### config.mk
export PLATFORM = ihp-sg13g2
export DESIGN_NAME = sova_iter_sched
export DESIGN_NICKNAME = d
export VERILOG_FILES = /design/src/rtl/turbo_pkg.sv /design/src/rtl/sova_iter_sched.sv
export SDC_FILE = /design/constraint.sdc
export NUM_CORES = 1
export LEC_CHECK = 0
export BUFFER_PORTS_ARGS = -buffer_cell sg13g2_buf_2
export CELL_PAD_IN_SITES_DETAIL_PLACEMENT = 1
export CELL_PAD_IN_SITES_GLOBAL_PLACEMENT = 1
export CORE_ASPECT_RATIO = 1.75
export CORE_UTILIZATION = 39
export CTS_CLUSTER_SIZE = 4
export DETAILED_ROUTE_END_ITERATION = 8
export PLACE_DENSITY_LB_ADDON = 0.1
export SLEW_MARGIN = 20
export SYNTH_ARGS = -nofsm -noshare
export SYNTH_HDL_FRONTEND = slang
export SYNTH_SLANG_ARGS = --single-unit
### constraint.sdc
create_clock -name clk -period 1.6 [get_ports clk]
set_input_delay 0.08 -clock clk [delete_from_list [all_inputs] [get_ports clk]]
set_output_delay 0.08 -clock clk [all_outputs]
set_load 0.005 [all_outputs]
### src/rtl/turbo_pkg.sv
// turbo_pkg: shared scheduler states and core timing constants for the turbo decoder
package turbo_pkg;
    localparam int SOFT_W       = 31;
    localparam int CORE_LAT     = 28;
    localparam int CORE_RST_CYC = 2;
    typedef enum logic [2:0] {IDLE, CORE_RST, RUN, CAPTURE, OUT} state_t;
endpackage

### src/rtl/sova_iter_sched.sv
// sova_iter_sched: time-shares one SOVA core between both constituent decoders per half-iteration
module sova_iter_sched #(
    parameter int MAX_ITER = 8,
    parameter int CORE_LAT = turbo_pkg::CORE_LAT,
    parameter int SOFT_W   = turbo_pkg::SOFT_W
) (
    input  logic              clk,
    input  logic              rst,
    input  logic              start,
    input  logic [3:0]        num_iter,
    input  logic              abort,
    output logic              busy,
    output logic              core_rst_n,
    output logic              dec_sel,
    output logic [3:0]        iter_idx,
    input  logic [SOFT_W-1:0] soft_in1,
    input  logic [SOFT_W-1:0] soft_in2,
    input  logic [SOFT_W-1:0] soft_in3,
    input  logic [SOFT_W-1:0] soft_in4,
    output logic [SOFT_W-1:0] llr_out1,
    output logic [SOFT_W-1:0] llr_out2,
    output logic [SOFT_W-1:0] llr_out3,
    output logic [SOFT_W-1:0] llr_out4,
    output logic [3:0]        hard_bits,
    output logic              llr_valid,
    input  logic              llr_ready,
    output logic              llr_last,
    output logic              done
);
    import turbo_pkg::*;

    localparam int CW = $clog2(CORE_LAT > CORE_RST_CYC ? CORE_LAT : CORE_RST_CYC);
    localparam logic [CW-1:0] LAT_END = CW'(CORE_LAT - 1);
    localparam logic [CW-1:0] RST_END = CW'(CORE_RST_CYC - 1);

    state_t        state;
    logic [CW-1:0] cnt;
    logic [3:0]    n_lat;
    logic [3:0]    n_eff;
    logic          last_half;

    always_comb begin
        n_eff     = num_iter == 4'd0 ? 4'd1 : (num_iter > 4'(MAX_ITER) ? 4'(MAX_ITER) : num_iter);
        last_half = dec_sel && (iter_idx == n_lat - 4'd1);
    end

    always_ff @(posedge clk) begin
        if (!rst) begin
            state      <= IDLE;
            cnt        <= '0;
            n_lat      <= '0;
            busy       <= 1'b0;
            core_rst_n <= 1'b0;
            dec_sel    <= 1'b0;
            iter_idx   <= '0;
            llr_out1   <= '0;
            llr_out2   <= '0;
            llr_out3   <= '0;
            llr_out4   <= '0;
            hard_bits  <= '0;
            llr_valid  <= 1'b0;
            llr_last   <= 1'b0;
            done       <= 1'b0;
        end else begin
            done <= 1'b0;
            if (abort && state != IDLE) begin
                state      <= IDLE;
                busy       <= 1'b0;
                core_rst_n <= 1'b0;
                llr_valid  <= 1'b0;
                llr_last   <= 1'b0;
            end else begin
                case (state)
                    IDLE: if (start && !abort) begin
                        state    <= CORE_RST;
                        n_lat    <= n_eff;
                        iter_idx <= '0;
                        dec_sel  <= 1'b0;
                        busy     <= 1'b1;
                        cnt      <= '0;
                    end
                    CORE_RST: begin
                        cnt <= cnt + 1'b1;
                        if (cnt == RST_END) begin
                            state      <= RUN;
                            cnt        <= '0;
                            core_rst_n <= 1'b1;
                        end
                    end
                    RUN: begin
                        cnt <= cnt + 1'b1;
                        if (cnt == LAT_END) state <= CAPTURE;
                    end
                    CAPTURE: begin
                        llr_out1  <= soft_in1;
                        llr_out2  <= soft_in2;
                        llr_out3  <= soft_in3;
                        llr_out4  <= soft_in4;
                        hard_bits <= {soft_in4[SOFT_W-1], soft_in3[SOFT_W-1], soft_in2[SOFT_W-1], soft_in1[SOFT_W-1]};
                        llr_valid <= 1'b1;
                        llr_last  <= last_half;
                        state     <= OUT;
                    end
                    OUT: if (llr_valid && llr_ready) begin
                        llr_valid  <= 1'b0;
                        llr_last   <= 1'b0;
                        cnt        <= '0;
                        core_rst_n <= 1'b0;
                        if (last_half) begin
                            state <= IDLE;
                            done  <= 1'b1;
                            busy  <= 1'b0;
                        end else begin
                            dec_sel  <= !dec_sel;
                            iter_idx <= dec_sel ? iter_idx + 4'd1 : iter_idx;
                            state    <= CORE_RST;
                        end
                    end
                    default: state <= IDLE;
                endcase
            end
        end
    end
endmodule

==> key figures, run 1 <==
Outcome
  – Status: finished, violations left
  – Failing checks: fanout limit

Power
  – Clock power share: between 40 and 50%
  – Sw Share: 16.8%
  – Sequential Power Share: 50.0%
  – Static leakage: ~0.7 µW
  – PD cells: between 500 and 600 nW/µm²
  – VDD IR max: about 9.4 mV
  – Pint: ~8300 µW
  – Logic pwr share: 5.6%
  – Net switching power: ~1700 µW

Die
  – Starting Density: 40.0%
  – Full die area: ~46000 µm²
  – # Taps: 0
  – Die Y: ~270 µm
  – Rows: approximately 60
  – DIE WIDTH: approximately 170 µm
  – # IOs: ~270
  – Core ar.: between 30000 and 40000 µm²

Yosys
  – Sequential share of the synthesized area: roughly 58%
  – Largest area contributor in the netlist: dfrbpq_1
  – Top_reg_cell synth: dfrbpq_1
  – Unique masters post-synth: 33
  – Synth top area share: between 50% and 60%
  – Post-Syn Area per Cell: approximately 17 µm²
  – Most frequent cells after synthesis: dfrbpq_1 (146), a21oi_1 (139), o21ai_1 (136), nand2_1 (134), buf_1 (43)
  – Most frequent cell after synthesis: dfrbpq_1
  – Area contributors post-synth: dfrbpq_1 (58%), a21oi_1 (10%), o21ai_1 (10%), nand2_1 (7.9%), buf_1 (2.5%)
  – YS warnings: 1
  – Mapped Cells: 739
  – Seq cells post-synth: ~150
  – Area of the mapped netlist: roughly 12000 µm²

Detailed routing
  – Vias per Instance: approximately 5.5
  – Iter 0 DRT Violations: 496
  – Routed WL per cell: between 30 and 40 µm
  – WL final: 43100 µm
  – DR DRC count: 0
  – Via count: 7616
  – ANT nets after route: 0
  – Drt first pass iters: 5

Clock network
  – Reg clk slew, reported paths: about 0.03 ns
  – Num CTS Buffers: 49
  – TritonCTS clock tree: built
  – CTS root buf: buf_8
  – Worst-case clock buffer depth: 3
  – H-tree Lvls: 5
  – CTS Sinks: ~150
  – Worst skew pair latency: roughly 0.38 ns

Min path
  – Hold path cells: 6
  – Hold_sp: num_iter[2]
  – Hold path endpoint: n_lat[0]
  – Hold Crit Class: in -> reg

Setup path
  – Reg-to-reg setup timing slack: around 0.11 ns
  – Required time of the critical path: around 1.9 ns
  – Crit-path max FO: 8
  – Reg2reg start: state[2]
  – WP data arrival: 1.75 ns
  – Endpoint class of the critical path: flip-flop
  – R2r endpoint: llr_out4[25]
  – CP max stage cell: dlygate4sd3_1
  – Worst reg2reg path depth: 9
  – Sequence of cells on the critical path: inv_4, nand3_1, nor2_2, buf_4, buf_2, buf_1, nand2_1, a21oi_1, dlygate4sd3_1
  – CP startpoint: state[2]
  – Startpoint type of the worst setup path: flip-flop
  – Kind of critical path: reg -> reg
  – Crit path largest cell delay: roughly 0.38 ns

STA
  – Final worst path period share: 93.4%
  – Max-fanout violation count: 1
  – Slew @ Worst Pin: between 0.3 and 0.4 ns
  – Final slew viol count: 0
  – Clk_skew: ~0.015 ns
  – Final hold vios: 0
  – Final min period: ~1.5 ns
  – Relative slew slack: between 80% and 90%
  – Setup_tns: 0 ns
  – RSZ-0062 raised after global routing: no
  – Setup violations, final: 0
  – Max Clk Rate: around 670 MHz

Final layout
  – Non-Filler Instances: 1386
  – Share of cells above drive strength 1: between 20 and 25%
  – Nets: 1507
  – Layout fillers: between 2000 and 2500
  – Diode count: 0
  – P&R area growth vs syn: 60.1%

GRT
  – GR Util All Layers: 12.7%
  – Initial antenna violation count: 0
  – Vias in the first global route: about 8200
  – Global-route wire length before repair: 64700 µm
  – Grt ovf: 0
  – Pin count of the biggest net entering global routing: 17

Run
  – MaxCap Viol Count: 0

Place
  – Cells after DPL: roughly 1200
  – Detailed placement HPWL: approximately 28000 µm
  – Placer Congestion: ~0.60
  – Buffers on Ports: between 200 and 300
-- worst max-delay path: cells and delay by family (launching register included) --
kind | cells | cell delay [ns]
compound gates | 1 | 0.08
buf+inv | 5 | 0.76
flops | 1 | 0.22
simple gates | 3 | 0.32
-- cells by family (layout without fill, tap and decap cells) --
kind of cell    count (synthesis)  after routing  synth area share, %
simple gates                  219            219                 14.2
mux                             4              4                0.602
xor+xnor                        3              3                0.352
other cells                     1            146               0.0587
compound gates                284            284                 21.0
flops                         146            146                 57.9
buf+inv                        82            584                 5.83
-- layout make-up --
type,instances,area [µm²],area share [%]
inverters,9,54.4,0.275
flip-flops and latches,146,7160,36.2
repair buffers,512,5450,27.6
multi-input cells,510,4480,22.7
tie cells,146,1060,5.35
clock inverters,14,76.2,0.385
clock buffers,49,1500,7.60
-- cell usage in the layout (no fill, tap or decap), types with 3 or more instances in the layout --
cell | synthesis | routed
buf_2 | 21 | 280
nor2_2 | 3 | 4
a21oi_1 | 139 | 139
nor4_1 | 7 | 7
nor2b_1 | 9 | 9
and2_1 | 7 | 7
dlygate4sd3_1 | 0 | 134
nand2_1 | 134 | 134
buf_8 | 4 | 33
a22oi_1 | 5 | 5
a21o_1 | 3 | 3
tiehi | 1 | 146
o21ai_1 | 136 | 136
inv_1 | 8 | 22
nand3_1 | 9 | 9
nor2_1 | 19 | 18
dfrbpq_1 | 146 | 144
buf_1 | 43 | 96
nor3_1 | 13 | 13
mux2_1 | 3 | 3
nand2b_1 | 8 | 8
buf_16 | 0 | 16
-- metrics by stage --
stage               total power [µW]  worst slack (ns)  util, %  hold slack (ns)  instance area (µm²)
floorplan                       5170             0.485        -            0.186                13400
global placement                5330             0.218     51.8            0.252                16000
detailed placement              5330             0.170     51.8            0.253                16000
CTS                             9870            0.0229     64.0           0.0109                19800
global route                   10200           0.00944     64.1           0.0520                19800
finish                          9930             0.106     64.1           0.0377                19800
-- how the worst max path moves through the flow --
stage | end | slack (ns) | depth (start not counted)
floorplan | dec_sel | 0.48 | 6
global placement | llr_out2[25] | 0.22 | 8
detailed placement | llr_out4[5] | 0.17 | 8
CTS | llr_out4[25] | 0.02 | 9
global route | llr_out4[25] | 0.009 | 9
finish | llr_out4[25] | 0.11 | 9
-- per-layer routing --
metal / up-vias / global-route usage, % / wire length, µm
Metal2: 3640 / 34.4 / 24400
Metal1: 3801 / - / -
Metal4: 0 / 0.547 / 1200
Metal5: - / 0 / 0
Metal3: 175 / 17.8 / 17500
-- registers in the layout (all words and copies together) (netlist names), 3 cells and up --
| signal | cells |
|---|---|
| state | 3 |
| llr_out1 | 30 |
| llr_out2 | 30 |
| iter_idx | 4 |
| cnt | 5 |
| llr_out4 | 31 |
| hard_bits | 3 |
| n_lat | 4 |
| llr_out3 | 30 |
-- power by group through the flow --
stage	Sequential, µW	Combinational (µW)	Clock (µW)
6_report	4970	557	4400
4_1_cts	4970	521	4380
5_1_grt	4960	600	4610
3_3_place_gp	5010	318	0
3_5_place_dp	5010	322	0
2_1_floorplan	5000	162	0
-- repair_timing --
item,CTS,global route
setup buffers,0,1
hold endpoints to repair,131,0
setup endpoints to repair,0,12
resized for setup,0,6
hold buffers,134,0
No activity file was read; power rests on OpenSTA's default activity.
==> inputs of run 2 (changes only) <==
--- a/config.mk
+++ b/config.mk
@@ -12,6 +12,7 @@
 export CORE_UTILIZATION = 39
 export CTS_CLUSTER_SIZE = 4
 export DETAILED_ROUTE_END_ITERATION = 8
+export HOLD_SLACK_MARGIN = 0.05
 export PLACE_DENSITY_LB_ADDON = 0.1
 export SLEW_MARGIN = 20
 export SYNTH_ARGS = -nofsm -noshare
==> run 2 against run 1 <==
  * The flow still finishes with violations (fanout limit)
  * Utilization is 0.053 points higher
  * Power about the same
  * Sequential share of layout area is essentially flat
  * Clock skew is essentially flat
  * Critical path type unchanged
  * Highest routed layer unchanged
==> key figures, run 2 (synthesis results as in run 1) <==
Detailed routing
  – Drt first pass iters: 5
  – Routed WL per cell: 31.1 µm
  – Iter 0 DRT Violations: 478
  – Vias per Instance: 5.49
  – Metal2 WL: 24500 µm
  – WL final: around 43000 µm
  – Top Layer Used: Metal4
  – Metal4 routed WL: approximately 1100 µm
  – DR DRC count: 0
  – Via count: approximately 7600
  – ANT nets after route: 0
  – WL Metal3: around 18000 µm

STA
  – Clk_skew: around 0.015 ns
  – Max Clk Rate: between 600 and 700 MHz
  – Final hold vios: 0
  – Setup violations, final: 0
  – RSZ-0062 raised after global routing: no
  – Final worst path period share: 93.4%
  – Slew @ Worst Pin: about 0.34 ns
  – Relative slew slack: between 80% and 90%
  – Final slew viol count: 0
  – Setup_tns: 0 ns
  – Setup ws final: 0.106 ns
  – Max-fanout violation count: 1
  – Final min period: roughly 1.5 ns

Power
  – VDD IR max: about 9.4 mV
  – PD cells: 502 nW/µm²
  – Static leakage: 0.704 µW

GRT
  – GR Util All Layers: between 10% and 20%
  – Grt ovf: 0
  – Initial antenna violation count: 0
  – Global-route wire length before repair: ~65000 µm
  – Vias in the first global route: just over 8000
  – Pin count of the biggest net entering global routing: 17

Setup path
  – Reg2reg start: state[2]
  – WP data arrival: about 1.8 ns
  – Endpoint class of the critical path: flip-flop
  – Reg-to-reg setup timing slack: between 0.1 and 0.15 ns
  – Required time of the critical path: around 1.9 ns
  – R2r endpoint: llr_out4[25]
  – Worst reg2reg path depth: 9
  – Crit-path max FO: 8
  – Startpoint type of the worst setup path: flip-flop
  – Kind of critical path: reg -> reg

Clock network
  – CTS root buf: buf_8
  – H-tree Lvls: 5
  – Worst-case clock buffer depth: 3
  – Worst skew pair latency: roughly 0.38 ns
  – Num CTS Buffers: 49
  – TritonCTS clock tree: built
  – CTS Sinks: 146
  – Reg clk slew, reported paths: roughly 0.03 ns

Final layout
  – Area occupied by multi-input gates: about 4500 µm²
  – Layout fillers: roughly 2000
  – Nets: roughly 1500
  – Most common cell after layout, fill and taps aside: buf_2
  – Max reg flops: 31
  – Diode count: 0
  – Register area: 7160 µm²
  – P&R area growth vs syn: 60.2%
  – Share of cells above drive strength 1: between 20% and 30%
  – Most frequent cells in the layout: buf_2 (280), tiehi (146), dfrbpq_1 (144)
  – Largest Register: llr_out4

Min path
  – Hold Crit Class: in -> reg
  – Hold path cells: 5
  – Hold_sp: abort
  – Hold path endpoint: iter_idx[2]

Outcome
  – Status: finished, violations left
  – Failing checks: fanout limit

Die
  – # Taps: 0
  – # IOs: 271
  – Full die area: ~46000 µm²
  – Core ar.: 30900 µm²
  – Starting Density: between 40% and 50%
  – DIE WIDTH: around 170 µm
  – Rows: just over 60
  – Die Y: approximately 270 µm

Place
  – Detailed placement HPWL: around 28000 µm
  – Post-place setup slack: about 0.17 ns
  – Placer Congestion: between 0.6 and 0.7
  – Buffers on Ports: 270

Run
  – MaxCap Viol Count: 0
## run 2: power breakdown
group          switching (µW)  internal (µW)
Clock                    1420           2990
Combinational             250            310
Sequential               7.60           4960
Total                    1670           8260
## run 2: timing repair
action | 4_1_cts | 5_1_grt
gates resized for setup | 0 | 6
hold buffers | 135 | 0
endpoints found under the hold margin | 134 | 0
setup buffers | 0 | 1
endpoints found under the setup margin | 0 | 12
## run 2: worst max-delay path: stages, from the launching register on
cell and delay [ns]:
dfrbpq_2 0.22, inv_4 0.05, nand3_1 0.13, nor2_2 0.10, buf_4 0.14, buf_2 0.09
buf_1 0.10, nand2_1 0.09, a21oi_1 0.08, dlygate4sd3_1 0.38
## run 2: area by class of cell
class | count | area share (%)
clock inverters | 14 | 0.385
clock buffers | 49 | 7.60
inverters | 9 | 0.275
flip-flops and latches | 146 | 36.1
tie cells | 146 | 5.35
repair buffers | 513 | 27.6
multi-input cells | 510 | 22.6
## run 2: worst max path at each step
stage                           start           end  slack [ns]  cells past startpoint
final                        state[2]  llr_out4[25]        0.11                      9
after global routing         state[2]  llr_out4[25]       0.009                      9
after CTS                    state[2]  llr_out4[25]        0.02                      9
after detailed placement     state[2]   llr_out4[5]        0.17                      8
after global placement       state[2]  llr_out2[25]        0.22                      8
after floorplan           iter_idx[3]       dec_sel        0.48                      6
## run 2: routing by layer
layer,up-vias,track usage [%]
Metal1,3800,-
Metal2,3655,34.4
Metal3,165,17.8
Metal4,0,0.547
Metal5,-,0
## run 2: stage by stage
| stage | hold WS [ns] | cells | instance area [µm²] | total power, µW | util [%] |
|---|---|---|---|---|---|
| global route | 0.185 | 1387 | 19800 | 10200 | 64.1 |
| global placement | 0.252 | 1188 | 16000 | 5330 | 51.8 |
| floorplan | 0.186 | 884 | 13400 | 5170 | - |
| detailed placement | 0.253 | 1188 | 16000 | 5330 | 51.8 |
| CTS | 0.114 | 1386 | 19800 | 9870 | 64.1 |
| finish | 0.166 | 1387 | 19800 | 9930 | 64.1 |
==> inputs of run 3 (changes only) <==
--- a/config.mk
+++ b/config.mk
@@ -8,7 +8,6 @@
 export BUFFER_PORTS_ARGS = -buffer_cell sg13g2_buf_2
 export CELL_PAD_IN_SITES_DETAIL_PLACEMENT = 1
 export CELL_PAD_IN_SITES_GLOBAL_PLACEMENT = 1
-export CORE_ASPECT_RATIO = 1.75
 export CORE_UTILIZATION = 39
 export CTS_CLUSTER_SIZE = 4
 export DETAILED_ROUTE_END_ITERATION = 8
==> run 3 against run 2 <==
  * The run still ends with fanout limit unresolved
  * Die area is 1.1% lower
  * Count of clock-buffer cells in the layout did not move
  * Global-route usage shrank 1.1 points
  * Largest cell class unchanged
  * Largest power group unchanged
==> key figures, run 3 (synthesis results as in run 1) <==
Outcome
  – Status: finished, violations left
  – Failing checks: fanout limit

STA
  – Hold Slack: between 0.1 and 0.15 ns
  – Final worst path period share: between 90% and 100%
  – Final hold vios: 0
  – Setup violations, final: 0
  – Setup_tns: 0 ns
  – Final min period: around 1.5 ns
  – Max-fanout violation count: 1
  – Relative slew slack: a little under nine tenths
  – Slew @ Worst Pin: around 0.35 ns
  – RSZ-0062 raised after global routing: yes
  – Final slew viol count: 0
  – Max Clk Rate: 655 MHz
  – Clk_skew: 0.00559 ns

Place
  – Buffers on Ports: 270
  – Placer Congestion: between 0.5 and 0.6
  – Detailed placement HPWL: roughly 27000 µm

Clock network
  – TritonCTS clock tree: built
  – Worst-case clock buffer depth: 3
  – H-tree Lvls: 5
  – CTS Sinks: 146
  – Reg clk slew, reported paths: 0.02 ns
  – CTS root buf: buf_8
  – Worst skew pair latency: ~0.37 ns
  – Num CTS Buffers: 49

Setup path
  – WP data arrival: roughly 1.8 ns
  – Reg2reg start: state[2]
  – CP max stage cell: dlygate4sd3_1
  – Startpoint type of the worst setup path: flip-flop
  – CP top delay family: buffers and inverters
  – Crit-path max FO: 7
  – Worst Path Buf+Inv: 2
  – Crit path largest cell delay: approximately 0.43 ns
  – Required time of the critical path: about 1.9 ns
  – CP startpoint: state[2]
  – Endpoint class of the critical path: flip-flop
  – Sequence of cells on the critical path: buf_1, nor3_2, nand2_2, nor3_1, dlygate4sd3_1, a21oi_1, nor2_1
  – Kind of critical path: reg -> reg

Power
  – Static leakage: approximately 0.7 µW
  – VDD IR max: approximately 13 mV
  – PD cells: 499 nW/µm²

Detailed routing
  – WL Metal3: about 17000 µm
  – Vias per Instance: about 5.4
  – ANT nets after route: 0
  – WL final: about 40000 µm
  – Metal4 routed WL: ~980 µm
  – DR DRC count: 0
  – Metal2 WL: between 20000 and 25000 µm
  – Routed WL per cell: a little under 30 µm
  – Iter 0 DRT Violations: roughly 400
  – Via count: between 7000 and 8000
  – Drt first pass iters: 4

Die
  – # Taps: 0
  – DIE WIDTH: ~210 µm
  – Rows: 46
  – Starting Density: 40.0%
  – # IOs: about 270
  – Full die area: 45400 µm²
  – Die Y: ~210 µm
  – Core ar.: ~31000 µm²

Min path
  – Hold_sp: abort
  – Hold Crit Class: in -> reg

Run
  – MaxCap Viol Count: 0

Final layout
  – Diode count: 0
  – Most frequent cells in the layout: buf_2 (280), dfrbpq_1 (146), tiehi (146)
  – P&R area growth vs syn: 59.5%
  – Largest Register: llr_out4
  – Most common cell after layout, fill and taps aside: buf_2
  – Nets: 1498
  – Share of cells above drive strength 1: between 20% and 30%
  – Max reg flops: 31

GRT
  – Pin count of the biggest net entering global routing: 17
  – Grt ovf: 0
  – Initial antenna violation count: 0
  – Vias in the first global route: 7965
  – Global-route wire length before repair: 59700 µm
  – GR Util All Layers: 11.6%
[run 3: cell types whose count changed in the layout (fill, tap and decap cells not counted), sizes merged]
cell | previous run | this run
dlygate4sd3 | 135 | 133
buf | 427 | 419
[run 3: worst paths after layout]
kind / to / slack (ns) / depth (start not counted)
setup / recovery: n_lat[1] / 0.07 / 7
hold / removal: iter_idx[0] / 0.13 / 4
setup reg to reg: n_lat[1] / 0.07 / 7
hold reg to reg: llr_out4[12] / 0.30 / 2
[run 3: area by class of cell]
type	count	area, µm²
Clock buffer	49	1500
Clock inverter	14	76.2
Fill cell	2027	11200
Inverter	9	50.8
Multi-Input combinational cell	510	4490
Sequential cell	146	7150
Tie cell	146	1060
Timing Repair Buffer	503	5380
[run 3: power by group]
part / total [µW] / switching, µW / internal [µW]
Combinational: 546 / 238 / 308
Sequential: 4970 / 7.16 / 4960
Clock: 4330 / 1340 / 2990
Total: 9840 / 1580 / 8260
[run 3: worst min-delay path, cell delays in order]
cell	delay, ns
buf_2	0.10
and2_1	0.12
nor4_2	0.05
o21ai_1	0.08
[run 3: stage by stage]
| step | area (µm²) | total power, µW | instances | util (%) | setup WS, ns |
|---|---|---|---|---|---|
| after floorplan | 13400 | 5170 | 884 | - | 0.485 |
| after global placement | 15900 | 5320 | 1181 | 51.6 | 0.186 |
| after detailed placement | 15900 | 5320 | 1181 | 51.6 | 0.147 |
| after CTS | 19700 | 9850 | 1377 | 63.8 | 0.0229 |
| after global routing | 19700 | 10100 | 1377 | 63.8 | -0.0384 |
| final | 19700 | 9840 | 1377 | 63.8 | 0.0737 |
[run 3: metal layers]
metal	vias up	track usage, %	part of all wire [%]
Metal1	3761	-	-
Metal2	3540	30.5	56
Metal3	149	17.1	42
Metal4	0	0.321	2.4
Metal5	-	0	0
[run 3: what timing repair did]
action | 4_1_cts | 5_1_grt
setup endpoints to repair | 0 | 18
resized for setup | 0 | 6
endpoints found under the hold margin | 137 | 0
hold buffers | 133 | 0
setup buffers | 0 | 0
